--- config.mk ---
export PLATFORM = asap7
export DESIGN_NAME = master_output_sequencer_flat
export DESIGN_NICKNAME = d
export VERILOG_FILES = /design/src/rtl/master_output_sequencer_if.sv /design/src/rtl/master_output_sequencer.sv /design/src/flat_wrapper.sv
export SDC_FILE = /design/constraint.sdc
export NUM_CORES = 1
export LEC_CHECK = 0
export ABC_AREA = 1
export BUFFER_PORTS_ARGS = -buffer_cell BUFx2_ASAP7_75t_R
export CAP_MARGIN = 0
export CORE_ASPECT_RATIO = 1.1
export CORE_MARGIN = 2
export CORE_UTILIZATION = 48
export CORNER = BC
export CTS_BUF_LIST = BUFx8_ASAP7_75t_R
export CTS_CLUSTER_DIAMETER = 30
export DETAILED_ROUTE_END_ITERATION = 6
export MAX_ROUTING_LAYER = M5
export PLACE_DENSITY = 0.85
export SYNTH_ARGS = -nofsm -noshare
export SYNTH_HDL_FRONTEND = slang
export SYNTH_SLANG_ARGS = --single-unit
--- constraint.sdc ---
# times in ps, capacitances in fF
create_clock -name clk -period 250 [get_ports clk]
set_input_delay 12.5 -clock clk [delete_from_list [all_inputs] [get_ports clk]]
set_output_delay 12.5 -clock clk [all_outputs]
set_load 5 [all_outputs]
--- src/rtl/master_output_sequencer_if.sv ---
// Bus between the master controller and the output write-back sequencer:
// command fields, memory stall, and per-beat accumulator/SRAM controls.
interface master_output_sequencer_if #(
  parameter int MAX_OUT_ROWS = 128,
  parameter int MAX_OUT_COLS = 128,
  parameter int SYS_ARR_ROWS = 16,
  parameter int SYS_ARR_COLS = 16,
  parameter int ADDR_WIDTH   = 8
);
  localparam int NUM_SUBMATS_M = MAX_OUT_ROWS / SYS_ARR_ROWS;
  localparam int NUM_SUBMATS_N = MAX_OUT_COLS / SYS_ARR_COLS;
  localparam int OR_W = $clog2(MAX_OUT_ROWS);
  localparam int OC_W = $clog2(MAX_OUT_COLS);
  localparam int SM_W = (NUM_SUBMATS_M > 1) ? $clog2(NUM_SUBMATS_M) : 1;
  localparam int SN_W = (NUM_SUBMATS_N > 1) ? $clog2(NUM_SUBMATS_N) : 1;
  localparam int RN_W = $clog2(SYS_ARR_ROWS);

  logic                               start;
  logic [OR_W-1:0]                    out_rows;
  logic [OC_W-1:0]                    out_cols;
  logic                               clear_after;
  logic                               activate;
  logic [ADDR_WIDTH-1:0]              wr_base_addr;
  logic                               stall;
  logic                               busy;
  logic                               done;
  logic [SM_W-1:0]                    submat_row_out;
  logic [SN_W-1:0]                    submat_col_out;
  logic [RN_W-1:0]                    row_num;
  logic                               relu_en;
  logic                               accum_clear;
  logic [SYS_ARR_COLS-1:0]            wr_en;
  logic [SYS_ARR_COLS*ADDR_WIDTH-1:0] wr_addr;

  modport slave (
    input  start, out_rows, out_cols, clear_after, activate, wr_base_addr, stall,
    output busy, done, submat_row_out, submat_col_out, row_num, relu_en,
           accum_clear, wr_en, wr_addr
  );

  modport master (
    output start, out_rows, out_cols, clear_after, activate, wr_base_addr, stall,
    input  busy, done, submat_row_out, submat_col_out, row_num, relu_en,
           accum_clear, wr_en, wr_addr
  );
endinterface

--- src/rtl/master_output_sequencer.sv ---
// Drains a whole output matrix tile by tile (column tiles outer, row tiles
// middle, accumulator rows inner) into column-banked output memory.
module master_output_sequencer #(
  parameter int MAX_OUT_ROWS = 128,
  parameter int MAX_OUT_COLS = 128,
  parameter int SYS_ARR_ROWS = 16,
  parameter int SYS_ARR_COLS = 16,
  parameter int ADDR_WIDTH   = 8
) (
  input  logic                      clk,
  input  logic                      reset,
  master_output_sequencer_if.slave  bus
);
  localparam int NUM_SUBMATS_M = MAX_OUT_ROWS / SYS_ARR_ROWS;
  localparam int NUM_SUBMATS_N = MAX_OUT_COLS / SYS_ARR_COLS;
  localparam int OR_W = $clog2(MAX_OUT_ROWS);
  localparam int OC_W = $clog2(MAX_OUT_COLS);
  localparam int SM_W = (NUM_SUBMATS_M > 1) ? $clog2(NUM_SUBMATS_M) : 1;
  localparam int SN_W = (NUM_SUBMATS_N > 1) ? $clog2(NUM_SUBMATS_N) : 1;
  localparam int RN_W = $clog2(SYS_ARR_ROWS);
  localparam int CN_W = $clog2(SYS_ARR_COLS);

  typedef enum logic [1:0] {IDLE, RUN, DONE} state_t;

  state_t state, state_next;

  logic [OR_W-1:0]         rows_q;
  logic [OC_W-1:0]         cols_q;
  logic                    clear_q;
  logic                    act_q;
  logic [ADDR_WIDTH-1:0]   addr_cnt;
  logic [RN_W-1:0]         row_cnt;
  logic [SM_W-1:0]         srow;
  logic [SN_W-1:0]         scol;

  logic                    beat;
  logic                    last_row;
  logic                    last_row_tile;
  logic                    last_col_tile;
  logic                    last_beat;
  logic [RN_W-1:0]         tile_rows_m1;
  logic [CN_W-1:0]         col_rem;
  logic [SYS_ARR_COLS-1:0] tile_mask;

  // Edge tiles are the ones whose index equals the latched extent's tile index;
  // only those get a shortened row count or a narrowed bank mask.
  always_comb begin
    last_row_tile = (OR_W'(srow) == (rows_q >> RN_W));
    last_col_tile = (OC_W'(scol) == (cols_q >> CN_W));
    tile_rows_m1  = last_row_tile ? rows_q[RN_W-1:0] : '1;
    last_row      = (row_cnt == tile_rows_m1);
    last_beat     = last_row && last_row_tile && last_col_tile;
    col_rem       = cols_q[CN_W-1:0];
    tile_mask     = '1;
    if (last_col_tile) begin
      for (int i = 0; i < SYS_ARR_COLS; i++) begin
        tile_mask[i] = (i <= int'(col_rem));
      end
    end
  end

  always_ff @(posedge clk or posedge reset) begin
    if (reset) begin
      state <= IDLE;
    end else begin
      state <= state_next;
    end
  end

  always_comb begin
    state_next      = state;
    beat            = 1'b0;
    bus.busy        = 1'b0;
    bus.done        = 1'b0;
    bus.wr_en       = '0;
    bus.relu_en     = 1'b0;
    bus.accum_clear = 1'b0;
    case (state)
      IDLE: begin
        if (bus.start) state_next = RUN;
      end
      RUN: begin
        bus.busy = 1'b1;
        beat     = !bus.stall;
        if (beat) begin
          bus.wr_en       = tile_mask;
          bus.relu_en     = act_q;
          bus.accum_clear = clear_q && last_row;
          if (last_beat) state_next = DONE;
        end
      end
      DONE: begin
        bus.done   = 1'b1;
        state_next = IDLE;
      end
      default: state_next = IDLE;
    endcase
  end

  // Command fields are captured once so later input changes cannot disturb
  // a running drain; counters only move on non-stalled beats.
  always_ff @(posedge clk or posedge reset) begin
    if (reset) begin
      rows_q   <= '0;
      cols_q   <= '0;
      clear_q  <= 1'b0;
      act_q    <= 1'b0;
      addr_cnt <= '0;
      row_cnt  <= '0;
      srow     <= '0;
      scol     <= '0;
    end else if (state == IDLE && bus.start) begin
      rows_q   <= bus.out_rows;
      cols_q   <= bus.out_cols;
      clear_q  <= bus.clear_after;
      act_q    <= bus.activate;
      addr_cnt <= bus.wr_base_addr;
      row_cnt  <= '0;
      srow     <= '0;
      scol     <= '0;
    end else if (beat) begin
      addr_cnt <= addr_cnt + ADDR_WIDTH'(1);
      if (last_row) begin
        row_cnt <= '0;
        if (last_row_tile) begin
          srow <= '0;
          scol <= last_col_tile ? '0 : scol + SN_W'(1);
        end else begin
          srow <= srow + SM_W'(1);
        end
      end else begin
        row_cnt <= row_cnt + RN_W'(1);
      end
    end
  end

  assign bus.wr_addr        = {SYS_ARR_COLS{addr_cnt}};
  assign bus.row_num        = row_cnt;
  assign bus.submat_row_out = srow;
  assign bus.submat_col_out = scol;
endmodule

--- src/flat_wrapper.sv ---
// flat-port wrapper written by rule: the top's interface ports become plain ports
module master_output_sequencer_flat 
#(
  parameter int MAX_OUT_ROWS = 128,
  parameter int MAX_OUT_COLS = 128,
  parameter int SYS_ARR_ROWS = 16,
  parameter int SYS_ARR_COLS = 16,
  parameter int ADDR_WIDTH   = 8
)
  (clk, reset, bus_start, bus_out_rows, bus_out_cols, bus_clear_after, bus_activate, bus_wr_base_addr, bus_stall, bus_busy, bus_done, bus_submat_row_out, bus_submat_col_out, bus_row_num, bus_relu_en, bus_accum_clear, bus_wr_en, bus_wr_addr);
  master_output_sequencer_if #(.MAX_OUT_ROWS(MAX_OUT_ROWS), .MAX_OUT_COLS(MAX_OUT_COLS), .SYS_ARR_ROWS(SYS_ARR_ROWS), .SYS_ARR_COLS(SYS_ARR_COLS), .ADDR_WIDTH(ADDR_WIDTH)) bus_i ();
  input  logic clk;
  input  logic reset;
  input wire logic [$bits(bus_i.start)-1:0] bus_start;
  input wire logic [$bits(bus_i.out_rows)-1:0] bus_out_rows;
  input wire logic [$bits(bus_i.out_cols)-1:0] bus_out_cols;
  input wire logic [$bits(bus_i.clear_after)-1:0] bus_clear_after;
  input wire logic [$bits(bus_i.activate)-1:0] bus_activate;
  input wire logic [$bits(bus_i.wr_base_addr)-1:0] bus_wr_base_addr;
  input wire logic [$bits(bus_i.stall)-1:0] bus_stall;
  output wire logic [$bits(bus_i.busy)-1:0] bus_busy;
  output wire logic [$bits(bus_i.done)-1:0] bus_done;
  output wire logic [$bits(bus_i.submat_row_out)-1:0] bus_submat_row_out;
  output wire logic [$bits(bus_i.submat_col_out)-1:0] bus_submat_col_out;
  output wire logic [$bits(bus_i.row_num)-1:0] bus_row_num;
  output wire logic [$bits(bus_i.relu_en)-1:0] bus_relu_en;
  output wire logic [$bits(bus_i.accum_clear)-1:0] bus_accum_clear;
  output wire logic [$bits(bus_i.wr_en)-1:0] bus_wr_en;
  output wire logic [$bits(bus_i.wr_addr)-1:0] bus_wr_addr;
  assign bus_i.start = bus_start;
  assign bus_i.out_rows = bus_out_rows;
  assign bus_i.out_cols = bus_out_cols;
  assign bus_i.clear_after = bus_clear_after;
  assign bus_i.activate = bus_activate;
  assign bus_i.wr_base_addr = bus_wr_base_addr;
  assign bus_i.stall = bus_stall;
  assign bus_busy = bus_i.busy;
  assign bus_done = bus_i.done;
  assign bus_submat_row_out = bus_i.submat_row_out;
  assign bus_submat_col_out = bus_i.submat_col_out;
  assign bus_row_num = bus_i.row_num;
  assign bus_relu_en = bus_i.relu_en;
  assign bus_accum_clear = bus_i.accum_clear;
  assign bus_wr_en = bus_i.wr_en;
  assign bus_wr_addr = bus_i.wr_addr;
  master_output_sequencer #(.MAX_OUT_ROWS(MAX_OUT_ROWS), .MAX_OUT_COLS(MAX_OUT_COLS), .SYS_ARR_ROWS(SYS_ARR_ROWS), .SYS_ARR_COLS(SYS_ARR_COLS), .ADDR_WIDTH(ADDR_WIDTH)) u_core (.clk(clk), .reset(reset), .bus(bus_i));
endmodule
==> Word-level counts from Yosys, hierarchy flattened <==
Index checks and enable logic that the tools add are counted.
{ "op_classes": {"add_sub_neg": 4, "n_mul": 0, "n_div": 0, "order_cmp": 15, "eq_ne": 8, "shift": 0, "n_mux": 29, "bitwise_logic": 0, "reduce_logical": 12} }
{ "ops": {"columns": ["cell", "count"], "rows": [
  ["two-way mux 16 bit", 3],
  ["<= comparator 4 bit, first input constant", 8],
  ["two-way mux 3 bit", 9],
  ["<= comparator 3 x 4 -> 1 bit, first input constant", 4],
  ["two-way mux 4 bit", 4],
  ["two-way mux 8 bit", 2],
  ["adder 8 x 1 -> 8 bit, second input constant", 1],
  ["<= comparator 2 x 4 -> 1 bit, first input constant", 2],
  ["two-way mux 1 bit", 7],
  ["adder 3 x 1 -> 3 bit, second input constant", 2],
  ["equality test 3 bit", 2],
  ["two-way mux 2 bit", 3],
  ["AND reduction 3 bit", 2],
  ["nonzero test 2 bit", 3],
  ["adder 4 x 1 -> 4 bit, second input constant", 1],
  ["equality test 4 bit", 1],
  ["<= comparator 1 x 4 -> 1 bit, first input constant", 1],
  ["logical AND 1 bit", 4],
  ["!= test 2 bit, second input constant", 2],
  ["case mux 2 bit (2 select lines)", 1],
  ["equality test 2 x 1 -> 1 bit, second input constant", 1],
  ["equality test 2 bit, second input constant", 1],
  ["zero test 2 bit", 1],
  ["!= test 2 x 1 -> 1 bit, second input constant", 1],
  ["2 further kinds", 2]
]} }
{ "word_totals": {"ff_bits": 36, "latch_bits": 0, "ramBits": 0, "mem_bits_ro": 0, "output_inout_bits": 158, "mem_count": 0} }

==> Logic depth before layout (Yosys ltp) <==
Gate-level depths: netlist of run 1.
{ "logic_depth": {"depth_word": 8, "ltp_mapped": 9} }

==> Worst setup path before layout of run 1 <==
No wires, ideal clock.
{ "synth_timing": {"path_kind": "reg2reg", "startpoint": "reg u_core.addr_cnt[0]", "endpoint": "reg u_core.addr_cnt[7]", "t_arrival_ps": 223.3, "required_ps": 235.0, "setup_slack_ps": 11.6, "stages_incl_launch_ff": 8, "synth_period_minus_slack_ps": 238.4, "cell_sequence": "DFFASRHQNx1 -> INVx1 -> AND3x1 -> NAND2x1 -> NOR2x1 -> AND3x1 -> XOR2x2 -> AO221x1"} }
{ "synth_between": {"elab_chain_len": 3} }
{ "synth_lines": {"columns": ["element", "line_no", "source"], "rows": [
  ["from (decl)", "master_output_sequencer.sv:31", "logic [ADDR_WIDTH-1:0] addr_cnt;"],
  ["from (signal assigned)", "master_output_sequencer.sv:117", "addr_cnt <= bus.wr_base_addr;"],
  ["from (signal assigned)", "master_output_sequencer.sv:122", "addr_cnt <= addr_cnt + ADDR_WIDTH'(1);"],
  ["adder 8 x 1 -> 8 bit", "master_output_sequencer.sv:122", null],
  ["two-way mux 8 bit", "master_output_sequencer.sv:121", "end else if (beat) begin"],
  ["two-way mux 8 bit", "master_output_sequencer.sv:112", "end else if (state == IDLE && bus.start) begin"]
]} }
No other way between the ends. The select of a mux whose other input is x is not followed.
A chain may end at the register's enable or synchronous reset.

==> Worst setup path after layout of run 1 <==
{ "layout_timing": {"startpoint": "reg u_core.srow[2], in the netlist u_core.bus.submat_row_out[2]", "endpoint": "out bus_accum_clear"} }
{ "layout_between": {"elab_chain_len": 6} }
{ "layout_lines": {"columns": ["element", "line_no", "source"], "rows": [
  ["from (decl)", "master_output_sequencer.sv:33", "logic [SM_W-1:0] srow;"],
  ["from (signal assigned)", "master_output_sequencer.sv:129", "srow <= srow + SM_W'(1);"],
  ["equality test 3 bit", "master_output_sequencer.sv:48", "last_row_tile = (OR_W'(srow) == (rows_q >> RN_W));"],
  ["two-way mux 4 bit", "master_output_sequencer.sv:50", "tile_rows_m1 = last_row_tile ? rows_q[RN_W-1:0] : '1;"],
  ["equality test 4 bit", "master_output_sequencer.sv:51", "last_row = (row_cnt == tile_rows_m1);"],
  ["logical AND 1 bit", "master_output_sequencer.sv:88", "bus.accum_clear = clear_q && last_row;"],
  ["two-way mux 1 bit", "master_output_sequencer.sv:85", "if (beat) begin"],
  ["two-way mux 1 bit", "master_output_sequencer.sv:78", "case (state)"],
  ["to (decl)", "flat_wrapper.sv:27", "output wire logic [$bits(bus_i.accum_clear)-1:0] bus_accum_clear;"]
]} }
No other way between the ends.

==> results of run 1 <==
[final cells by class]
type | count | area [sq um] | area share [%]
repair buffers | 221 | 16.4 | 30.2
well taps | 70 | 2.04 | 3.76
clock buffers | 7 | 1.22 | 2.26
flip-flops and latches | 36 | 13.6 | 25.1
tie cells | 36 | 1.57 | 2.90
multi-input cells | 164 | 17.7 | 32.6
inverters | 40 | 1.75 | 3.22
[final timing paths]
path / to / slack [ps] / depth (start not counted)
max: bus_accum_clear / 3 / 8
min reg2reg: u_core.addr_cnt[1] / 55 / 2
max reg2reg: u_core.bus.submat_col_out[0] / 13 / 10
min in group clk: u_core.cols_q[5] / 0.5 / 3
max in group asynchronous: u_core.state[0] / 184 / 3
min: u_core.addr_cnt[5] / -0.02 / 2
[kinds of logic (layout without fill, tap and decap cells)]
| logic type | Yosys count | count (layout) |
|---|---|---|
| other | 1 | 36 |
| and+or+nand+nor | 87 | 87 |
| xor gates and xnor gates | 22 | 22 |
| buffers and inverters | 167 | 268 |
| DFF | 36 | 36 |
| AOI/OAI and AO/OA | 55 | 55 |
[report_power, final]
part	total, mW	switching [mW]	internal [mW]
combinational	1.09	0.709	0.382
clock	0.199	0.0726	0.126
sequential	0.262	0.0332	0.229
total	1.55	0.815	0.737
[cell usage after synthesis, drive strengths merged]
library cell  count
INV              40
TIEHI             1
AO221             6
AO21             27
OA21              6
NAND3             7
BUF             127
AND2              6
OAI21             6
AND3             18
NAND2            19
XOR2             19
AO32              5
OA211             2
DFFASRHQN        36
OR4               1
NOR2             36
XNOR2             3
AOI21             3
[what timing repair did]
| action | 4_1_cts | 5_1_grt |
|---|---|---|
| endpoints found under the setup margin | 2 | 3 |
| gates resized for setup | 0 | 2 |
| setup buffers | 1 | 7 |
| pin swaps | 0 | 2 |
| hold buffers | 17 | 1 |
| endpoints found under the hold margin | 17 | 1 |
[layer usage]
| metal | part of all wire (%) | track usage [%] | routed length (microns) |
|---|---|---|---|
| M2 | 34 | 15.5 | 398 |
| M3 | 44 | 13.8 | 513 |
| M4 | 17 | 4.30 | 198 |
| M5 | 5.2 | 2.40 | 61 |
| M6 | 0 | - | 0 |
| M7 | 0 | - | 0 |
[critical path, delay by kind of cell, from the launching register on]
kind / cells / cell delay [ps]
DFF: 1 / 48
and+or+nand+nor: 5 / 74
xor gates and xnor gates: 2 / 58
buffers and inverters: 1 / 17
[flip-flops by register name, summed over array words and instances, names as in the netlist]
register / count
u_core.act_q: 1
u_core.bus.submat_row_out: 3
u_core.addr_cnt: 8
u_core.bus.submat_col_out: 3
u_core.cols_q: 7
u_core.bus.row_num: 4
u_core.state: 2
u_core.clear_q: 1
u_core.rows_q: 7
[stage by stage]
step,TNS (ps),cells
detailed placement,0,541
global route,-4.67,574
finish,0,574
global placement,0,541
CTS,0,566
floorplan,0,403
==> out/metrics.csv, run 1 <==
metric,value,unit
status,"finished, violations left",
violations,hold timing,
hp-class,in -> async,
critPathKind,reg -> out,
final_util,64.9,%
wire_per_inst,2.04,microns
synth.distinct_cells,22,
irDropWorstVdd,8000,uV
setup_slack,3.37,ps
ys_seq_area_share,32.2,%
power.total,1.55,mW
synthesis.instances,368,
ys_top_cells_by_area,"DFFASRHQNx1 (32%), BUFx2 (22%), NOR2x1 (6.8%), XOR2x2 (6.8%), AO21x1 (5.6%)",
grt_overflow_total,0,
path_cells,XOR2x2 -> NOR2x2 -> NAND3x1 -> XOR2x2 -> NAND2x1 -> NOR2x1 -> AND3x1 -> BUFx3,
port-buffer-count,185,
critPathArrivalTime,234,ps
vias,3355,
die-area,179,sq um
synth_top_area_share,32.2,%
setup_viol,0,
cts_sinks,36,
end_kind,primary output,
cts_root_buf,BUFx8,
slew_viol_final,0,
finClkSkew,1.98,ps
nFillCells,466,
fp-row-count,35,
critical_path.most_common_cell,XOR2x2,
synthSimpleGateAreaFrac,19.8,%
grt_pass1_vias,2966,
place_area,51.0,sq um
worst_hold_slack,-0.0211,ps
vias_per_cell,5.84,
power.density,28600,nW/um^2
ys_warn_count,1,
ioPinCount,186,
worstSkewPairLatency,36,ps
startpoint,u_core.bus.submat_row_out[2],
cts_tree,built,
clk_path_buf_depth,2,
area_growth,28.3,%
fmax,4050,MHz
worst_pin_slew,105,ps
nets,532,
fp.coreArea,83.7,sq um
synth_comb_area_leader,buffers and inverters,
synth_top_area_cell,DFFASRHQNx1,
gr-usage-all-layers,9.53,%
antenna_cells,0,
drt_wl_total,1.17,mm
grt_pass1_wl,1.67,mm
dpl.hpwl,967,microns
synthAdderAreaFrac,0,%
r2r-start,u_core.bus.submat_row_out[2],
dr.pass1.iters,2,
period_share,98.7,%
ant_nets,0,
min_period,247,ps
synth-xor-area-share,8.37,%
final_common_cell,BUFx2,
pre_cts_ws,24.5,ps
drtIter0Drc,43,
synth_seq_cells,36,
p_leak,32.5,nW
die_h,13.8,microns
drv_cap,0,
layout_common_cells,"BUFx2 (202), INVx1 (40), DFFASRHQNx1 (36), TIEHIx1 (36), NOR2x1 (32)",
synth-compound-area-share,13.5,%
hold_viol_final,1,
dieWidth,13.0,microns
max_stage_delay,48,ps
start_util,50.6,%
gp_congestion,0.560,
rsz0062_at_grt,yes,
worst-path-max-fanout,5,
worst_path_max_delay_cell,DFFASRHQNx1,
cts_made_buffers,5,
synth_area,42.3,sq um
grt_max_degree,34,
htree_levels,2,
max_slew_margin,67.2,%
syn_avg_cell_area,0.115,sq um
clk_transition_reported_paths,11,ps
stdcell_area,54.3,sq um
drive_above_1_share,53.2,%
drc_errors,0,
worst_setup_path_start_kind,flip-flop,
cp_data_required_time,238,ps
(Power assumes the default switching activity.)
==> run 2, diff against run 1 <==
- ABC_AREA: 1 -> default
- CORE_UTILIZATION: 48 -> 47
- PLACE_DENSITY: 0.85 -> 0.83
- REMOVE_ABC_BUFFERS: default -> 1
==> run 2 against run 1 <==
Effect of this change: the run now ends clean; worst hold slack better by 0.33 ps; clock skew is 0.24 ps lower; global-route usage is 0.53 points higher; die area hardly changed; critical path depth is 2 lower; core utilization is 2.9 points lower; sequential cell count stayed put; highest routed layer unchanged; count of clock-buffer cells in the layout stayed put.
==> out/metrics.csv, run 2 <==
metric,value,unit,change
whs_endpoint,u_core.addr_cnt[4],,
syn_avg_cell_area,0.114,sq um,-0.82%
cts_root_buf,BUFx8,,
die-area,179,sq um,about the same
synth.distinct_cells,30,,+36%
p_sw_share,52.8,%,+0.26 points
critPathKind,reg -> out,,
min_period,242,ps,-4.65 ps
path_cells,XNOR2x1 -> AND3x2 -> AO21x2 -> AO221x2 -> NOR2x1 -> BUFx2,,
worst_hold_slack,0.310,ps,+0.331 ps
grt_max_degree,22,,-35%
max_slew_margin,57.3,%,-9.9 points
synth-main-ff-cell,DFFASRHQNx1,,
synth.most_common_cell,BUFx2,,
path_delay_family,compound AO/OA/AOI/OAI gates,,
hold_path_depth,3,,
irDropWorstVdd,16100,uV,+100%
async_flop_share,100,%,unchanged
nets,511,,-3.9%
crit_buf_inv,1,,unchanged
drv_cap,0,,unchanged
drt-m2-wl,328,microns,-18%
drt_wl_total,1.17,mm,+0.17%
slew_viol_final,0,,unchanged
p_clk_share,11.0,%,-1.8 points
nFillCells,469,,+0.64%
synth_seq_cells,36,,unchanged
port-buffer-count,185,,unchanged
top_register,u_core.addr_cnt,,
layout_common_cells,"BUFx2 (203), DFFASRHQNx1 (36), TIEHIx1 (36), INVx1 (35), OA21x2 (25)",,
drive_above_1_share,57.6,%,+4.4 points
worstSkewPairLatency,36,ps,about the same
final_common_cell,BUFx2,,
clk_path_buf_depth,2,,unchanged
worst_pin_slew,137,ps,+31.8 ps
ff2ff_setup_slack,31,ps,+19 ps
critPathArrivalTime,229,ps,-5 ps
stdcell_area,51.9,sq um,-4.4%
worst-path-max-fanout,8,,+3
area_growth,25.4,%,
grt_pass1_wl,1.76,mm,+5.0%
power.density,34900,nW/um^2,+22%
wire_per_inst,2.12,microns,+4.0%
gp_congestion,0.598,,+6.8%
cts_tree,built,,
cp_data_required_time,238,ps,about the same
max_stage_delay,51,ps,+4 ps
synth_top_area_cell,DFFASRHQNx1,,
power_switching,0.956,mW,+17%
cts_made_buffers,5,,unchanged
end_kind,primary output,,
synth_top_area_share,33.0,%,+0.72 points
synthesis.instances,363,,-1.4%
finClkSkew,1.74,ps,-0.241 ps
fp.coreArea,83.7,sq um,unchanged
ys_warn_count,1,,unchanged
rsz0062_at_grt,no,,
hold_start,bus_wr_base_addr[4],,
hold_viol_final,0,,-1
ant_nets,0,,unchanged
status,"complete, no violations",,
largest_reg_flops,8,,unchanged
fmax,4130,MHz,+1.9%
rr_endpoint,u_core.bus.submat_col_out[1],,
vias,3326,,-0.86%
grt_pass1_vias,3202,,+8.0%
dr.pass1.iters,3,,+1
p_int,0.856,mW,+16%
drc_errors,0,,unchanged
r2r-start,u_core.bus.submat_row_out[1],,
htree_levels,2,,unchanged
ioPinCount,186,,unchanged
power.total,1.81,mW,+17%
reg_top3,"u_core.addr_cnt (8), u_core.cols_q (7), u_core.rows_q (7)",,
die_h,13.8,microns,about the same
period_share,96.8,%,-1.9 points
fp-row-count,35,,unchanged
yosys-top-cells-count,"BUFx2 (131), DFFASRHQNx1 (36), INVx1 (35)",,
dieWidth,12.9,microns,about the same
vias_per_cell,6.01,,+2.9%
hp-class,in -> reg,,
ys_top_cells_by_area,"DFFASRHQNx1 (33%), BUFx2 (23%), OA21x2 (6.2%), AO21x1 (4.2%), INVx1 (3.7%)",,
wl_m4,166,microns,-16%
start_util,49.5,%,-1.1 points
drtIter0Drc,43,,unchanged
synth_area,41.4,sq um,-2.2%
pwr-share-seq,20.1,%,+3.2 points
worst_path_max_delay_cell,DFFASRHQNx1,,
dr_wl_m3,525,microns,+2.3%
gr-usage-all-layers,10.1,%,+0.53 points
place_area,49.2,sq um,-3.5%
p_leak,28.6,nW,-12%
antenna_cells,0,,unchanged
reg2reg_depth,6,,-4
timing.setup.tns,0,ps,unchanged
setup_viol,0,,unchanged
worst_setup_path_start_kind,flip-flop,,
cts_sinks,36,,unchanged
startpoint,u_core.bus.submat_row_out[1],,
p_comb_share,68.8,%,-1.5 points
dpl.hpwl,994,microns,+2.8%
ys_seq_area_share,33.0,%,+0.72 points
clk_transition_reported_paths,11,ps,about the same
grt_overflow_total,0,,unchanged
-- run 2: power groups by stage --
stage	clock (mW)	combinational, mW	sequential (mW)
after CTS	0.203	1.26	0.366
after global placement	0	1.24	0.368
after global routing	0.210	1.29	0.372
final	0.200	1.25	0.365
after floorplan	0	0.712	0.356
after detailed placement	0	1.25	0.370
-- run 2: layer usage --
layer  part of all wire [%]  track usage, %  vias up
M3                       45            14.9      315
M7                        0               -        -
M6                        0               -        0
M2                       28            13.0     1605
M5                       13            5.25        0
M1                        -               -     1270
M4                       14            5.08      136
-- run 2: how the worst max path moves through the flow --
| stage | to | slack [ps] | cells past startpoint |
|---|---|---|---|
| after floorplan | u_core.addr_cnt[7] | -119 | 4 |
| final | bus_accum_clear | 8 | 6 |
| after global routing | bus_accum_clear | 2 | 6 |
| after global placement | u_core.bus.submat_col_out[1] | 21 | 6 |
| after detailed placement | u_core.bus.submat_col_out[1] | 18 | 6 |
| after CTS | bus_accum_clear | 2 | 6 |
-- run 2: kinds of logic (layout without fill, tap and decap cells) --
group / count (synthesis) / count (layout) / share of synthesized area (%)
flops: 36 / 36 / 33.0
buf+inv: 168 / 253 / 27.5
xor+xnor: 10 / 10 / 3.98
simple gates: 77 / 77 / 17.0
other cells: 1 / 36 / 0.106
compound gates: 71 / 71 / 18.5
-- run 2: what timing repair did --
item | in CTS | in global routing
hold buffers | 16 | 2
hold endpoints to repair | 16 | 2
setup buffers | 0 | 1
gates resized for setup | 2 | 2
endpoints found under the setup margin | 5 | 6
-- run 2: per-stage QoR --
stage	worst slack, ps	util [%]	cells
floorplan	-119	-	265
global placement	20.9	58.8	527
detailed placement	18.4	58.8	527
CTS	1.89	61.7	550
global route	2.16	62.0	553
finish	8.02	62.0	553
-- run 2: final cells by class --
cell class              instances  area (sq um)  area share, %
multi-input cells             158          16.4           31.6
clock buffers                   7          1.22           2.36
inverters                      35          1.53           2.95
repair buffers                211          15.5           29.9
tie cells                      36          1.57           3.03
well taps                      70          2.04           3.93
flip-flops and latches         36          13.6           26.3
-- run 2: worst min-delay path: cells and delay by family --
kind | cells | cell delay, ps
AOI/OAI and AO/OA | 2 | 25
buffers and inverters | 1 | 10
==> run 3, diff against run 2 <==
- CELL_PAD_IN_SITES_DETAIL_PLACEMENT: default -> 0
- CELL_PAD_IN_SITES_GLOBAL_PLACEMENT: default -> 1
- CORE_UTILIZATION: 47 -> 34
- PLACE_DENSITY: 0.83 -> default
- PLACE_DENSITY_LB_ADDON: default -> 0.1
==> run 3 against run 2 <==
Effect of this change: core utilization is 17 points lower; setup slack got worse by 1.1 ps; first-iteration DRC count rose by 79%; wire length grew 3.3%; count of clock-buffer cells in the layout fell by 2; sequential cell count did not move; sequential power about the same; combinational power is essentially flat; worst hold slack improved by 0.41 ps; clock power fell by 17%.
==> out/metrics.csv, run 3 (synthesized netlist as in run 2, its figures left out) <==
metric,value,unit,change
status,"complete, no violations",,
fp.coreArea,118,sq um,+41%
vias,3376,,+1.5%
whs_endpoint,u_core.cols_q[1],,
finClkSkew,2.14,ps,+0.401 ps
grt_pass1_vias,3292,,+2.8%
fmax,4110,MHz,-0.46%
drv_cap,0,,unchanged
r2r-start,u_core.rows_q[6],,
top_register,u_core.addr_cnt,,
area_growth,27.4,%,
dr.pass1.iters,3,,unchanged
worst_pin_slew,118,ps,-18.9 ps
clk_transition_reported_paths,11,ps,about the same
drtIter0Drc,77,,+79%
grtUsagem2,11.6,%,-1.4 points
drt_wl_total,1.21,mm,+3.3%
critPathArrivalTime,231,ps,about the same
use_m4,3.65,%,-1.4 points
final_common_cell,BUFx2,,
ioPinCount,186,,unchanged
worst_setup_path_start_kind,flip-flop,,
rsz0062_at_grt,yes,,
largest_reg_flops,8,,unchanged
drive_above_1_share,57.7,%,+0.17 points
cts_made_buffers,5,,unchanged
fin_cells,576,,+4.2%
slew_viol_final,0,,unchanged
final_util,44.6,%,-17 points
worstSkewPairLatency,37,ps,about the same
start_util,35.0,%,-14 points
setup_slack,6.91,ps,-1.11 ps
hp-class,in -> reg,,
grt-busiest-layer,M3,,
wire_per_inst,2.10,microns,-0.80%
hold_viol_final,0,,unchanged
place_area,49.8,sq um,+1.2%
gr-usage-all-layers,8.27,%,-1.8 points
p_leak,28.9,nW,+1.1%
vias_per_cell,5.86,,-2.5%
antenna_cells,0,,unchanged
cts_root_buf,BUFx8,,
worst-path-max-fanout,8,,unchanged
layout_common_cells,"BUFx2 (208), INVx1 (36), DFFASRHQNx1 (36), TIEHIx1 (36), OA21x2 (25)",,
dieWidth,14.5,microns,+12%
timing.setup.tns,0,ps,unchanged
rr_endpoint,u_core.bus.submat_col_out[1],,
max_slew_margin,63.2,%,+5.9 points
reg_top3,"u_core.addr_cnt (8), u_core.cols_q (7), u_core.rows_q (7)",,
critPathKind,reg -> out,,
power.density,33800,nW/um^2,-3.1%
nFillCells,681,,+45%
pre_cts_ws,16.5,ps,-1.97 ps
dpl.cell_count,543,,+3.0%
cts_tree,built,,
cts_sinks,36,,unchanged
gp_congestion,0.623,,+4.2%
grt_pass1_wl,1.85,mm,+5.4%
hold_path_depth,3,,unchanged
htree_levels,2,,unchanged
ff2ff_setup_slack,30,ps,-2 ps
fp-row-count,42,,+20%
cp_data_required_time,238,ps,about the same
clk_path_buf_depth,2,,unchanged
setup_viol,0,,unchanged
grt_max_degree,20,,-9.1%
nets,520,,+1.8%
reg2reg_depth,6,,unchanged
end_kind,primary output,,
ant_nets,0,,unchanged
grt_overflow_total,0,,unchanged
drc_errors,0,,unchanged
die_h,15.6,microns,+12%
dpl.hpwl,1.02,mm,+2.4%
gr-usage-m3,11.7,%,-3.2 points
hold_start,bus_out_cols[1],,
min_period,243,ps,+1.11 ps
stdcell_area,52.8,sq um,+1.6%
irDropWorstVdd,25400,uV,+58%
period_share,97.2,%,+0.44 points
die-area,226,sq um,+26%
port-buffer-count,185,,unchanged
-- run 3: changes by cell type in the layout (fill, tap and decap cells not counted), sizes merged --
cell,before,now
BUF,218,225
INV,35,37
-- run 3: where the power goes --
group / switching (mW) / internal [mW] / total, mW
combinational: 0.799 / 0.451 / 1.25
clock: 0.0746 / 0.0928 / 0.167
sequential: 0.0820 / 0.284 / 0.366
total: 0.955 / 0.828 / 1.78
-- run 3: what timing repair did --
item | 4_1_cts | 5_1_grt
hold buffers | 23 | 0
endpoints found under the setup margin | 1 | 6
hold endpoints to repair | 23 | 0
gates resized for setup | 2 | 0
setup buffers | 0 | 3
-- run 3: stage by stage --
step | total power, mW | hold WS [ps]
floorplan | 1.07 | 17.4
global placement | 1.63 | 29.0
detailed placement | 1.62 | 29.1
CTS | 1.80 | 0.0180
global route | 1.85 | 0.754
finish | 1.78 | 0.721
-- run 3: layout make-up --
class | count | area, sq um | share of cell area (%)
inverters | 35 | 1.53 | 2.90
clock buffers | 5 | 0.875 | 1.66
multi-input cells | 158 | 16.4 | 31.0
flip-flops and latches | 36 | 13.6 | 25.9
tie cells | 36 | 1.57 | 2.98
repair buffers | 220 | 16.2 | 30.7
clock inverters | 2 | 0.102 | 0.193
well taps | 84 | 2.45 | 4.64
-- run 3: worst max-delay path: stages (launching register included) --
cell         delay, ps
DFFASRHQNx1         49
XNOR2x1             23
AND3x2              34
AO21x2              20
AO221x2             34
NOR2x1              10
BUFx2               20
-- run 3: routing by layer --
metal	part of all wire [%]	routed length (microns)
M7	0	0
M4	11	136
M5	13	159
M6	0	0
M2	33	395
M3	43	521
-- run 3: worst max path at each step --
stage	startpoint	endpoint	slack, ps	cells after the start
floorplan	u_core.addr_cnt[5]	u_core.addr_cnt[7]	-119	4
global placement	u_core.bus.submat_row_out[1]	u_core.bus.submat_col_out[1]	19	6
detailed placement	u_core.bus.submat_row_out[1]	u_core.bus.submat_col_out[1]	16	6
CTS	u_core.bus.submat_col_out[1]	bus_wr_en[2]	5	7
global route	u_core.bus.submat_row_out[2]	bus_accum_clear	-0.1	6
finish	u_core.rows_q[6]	bus_accum_clear	7	6
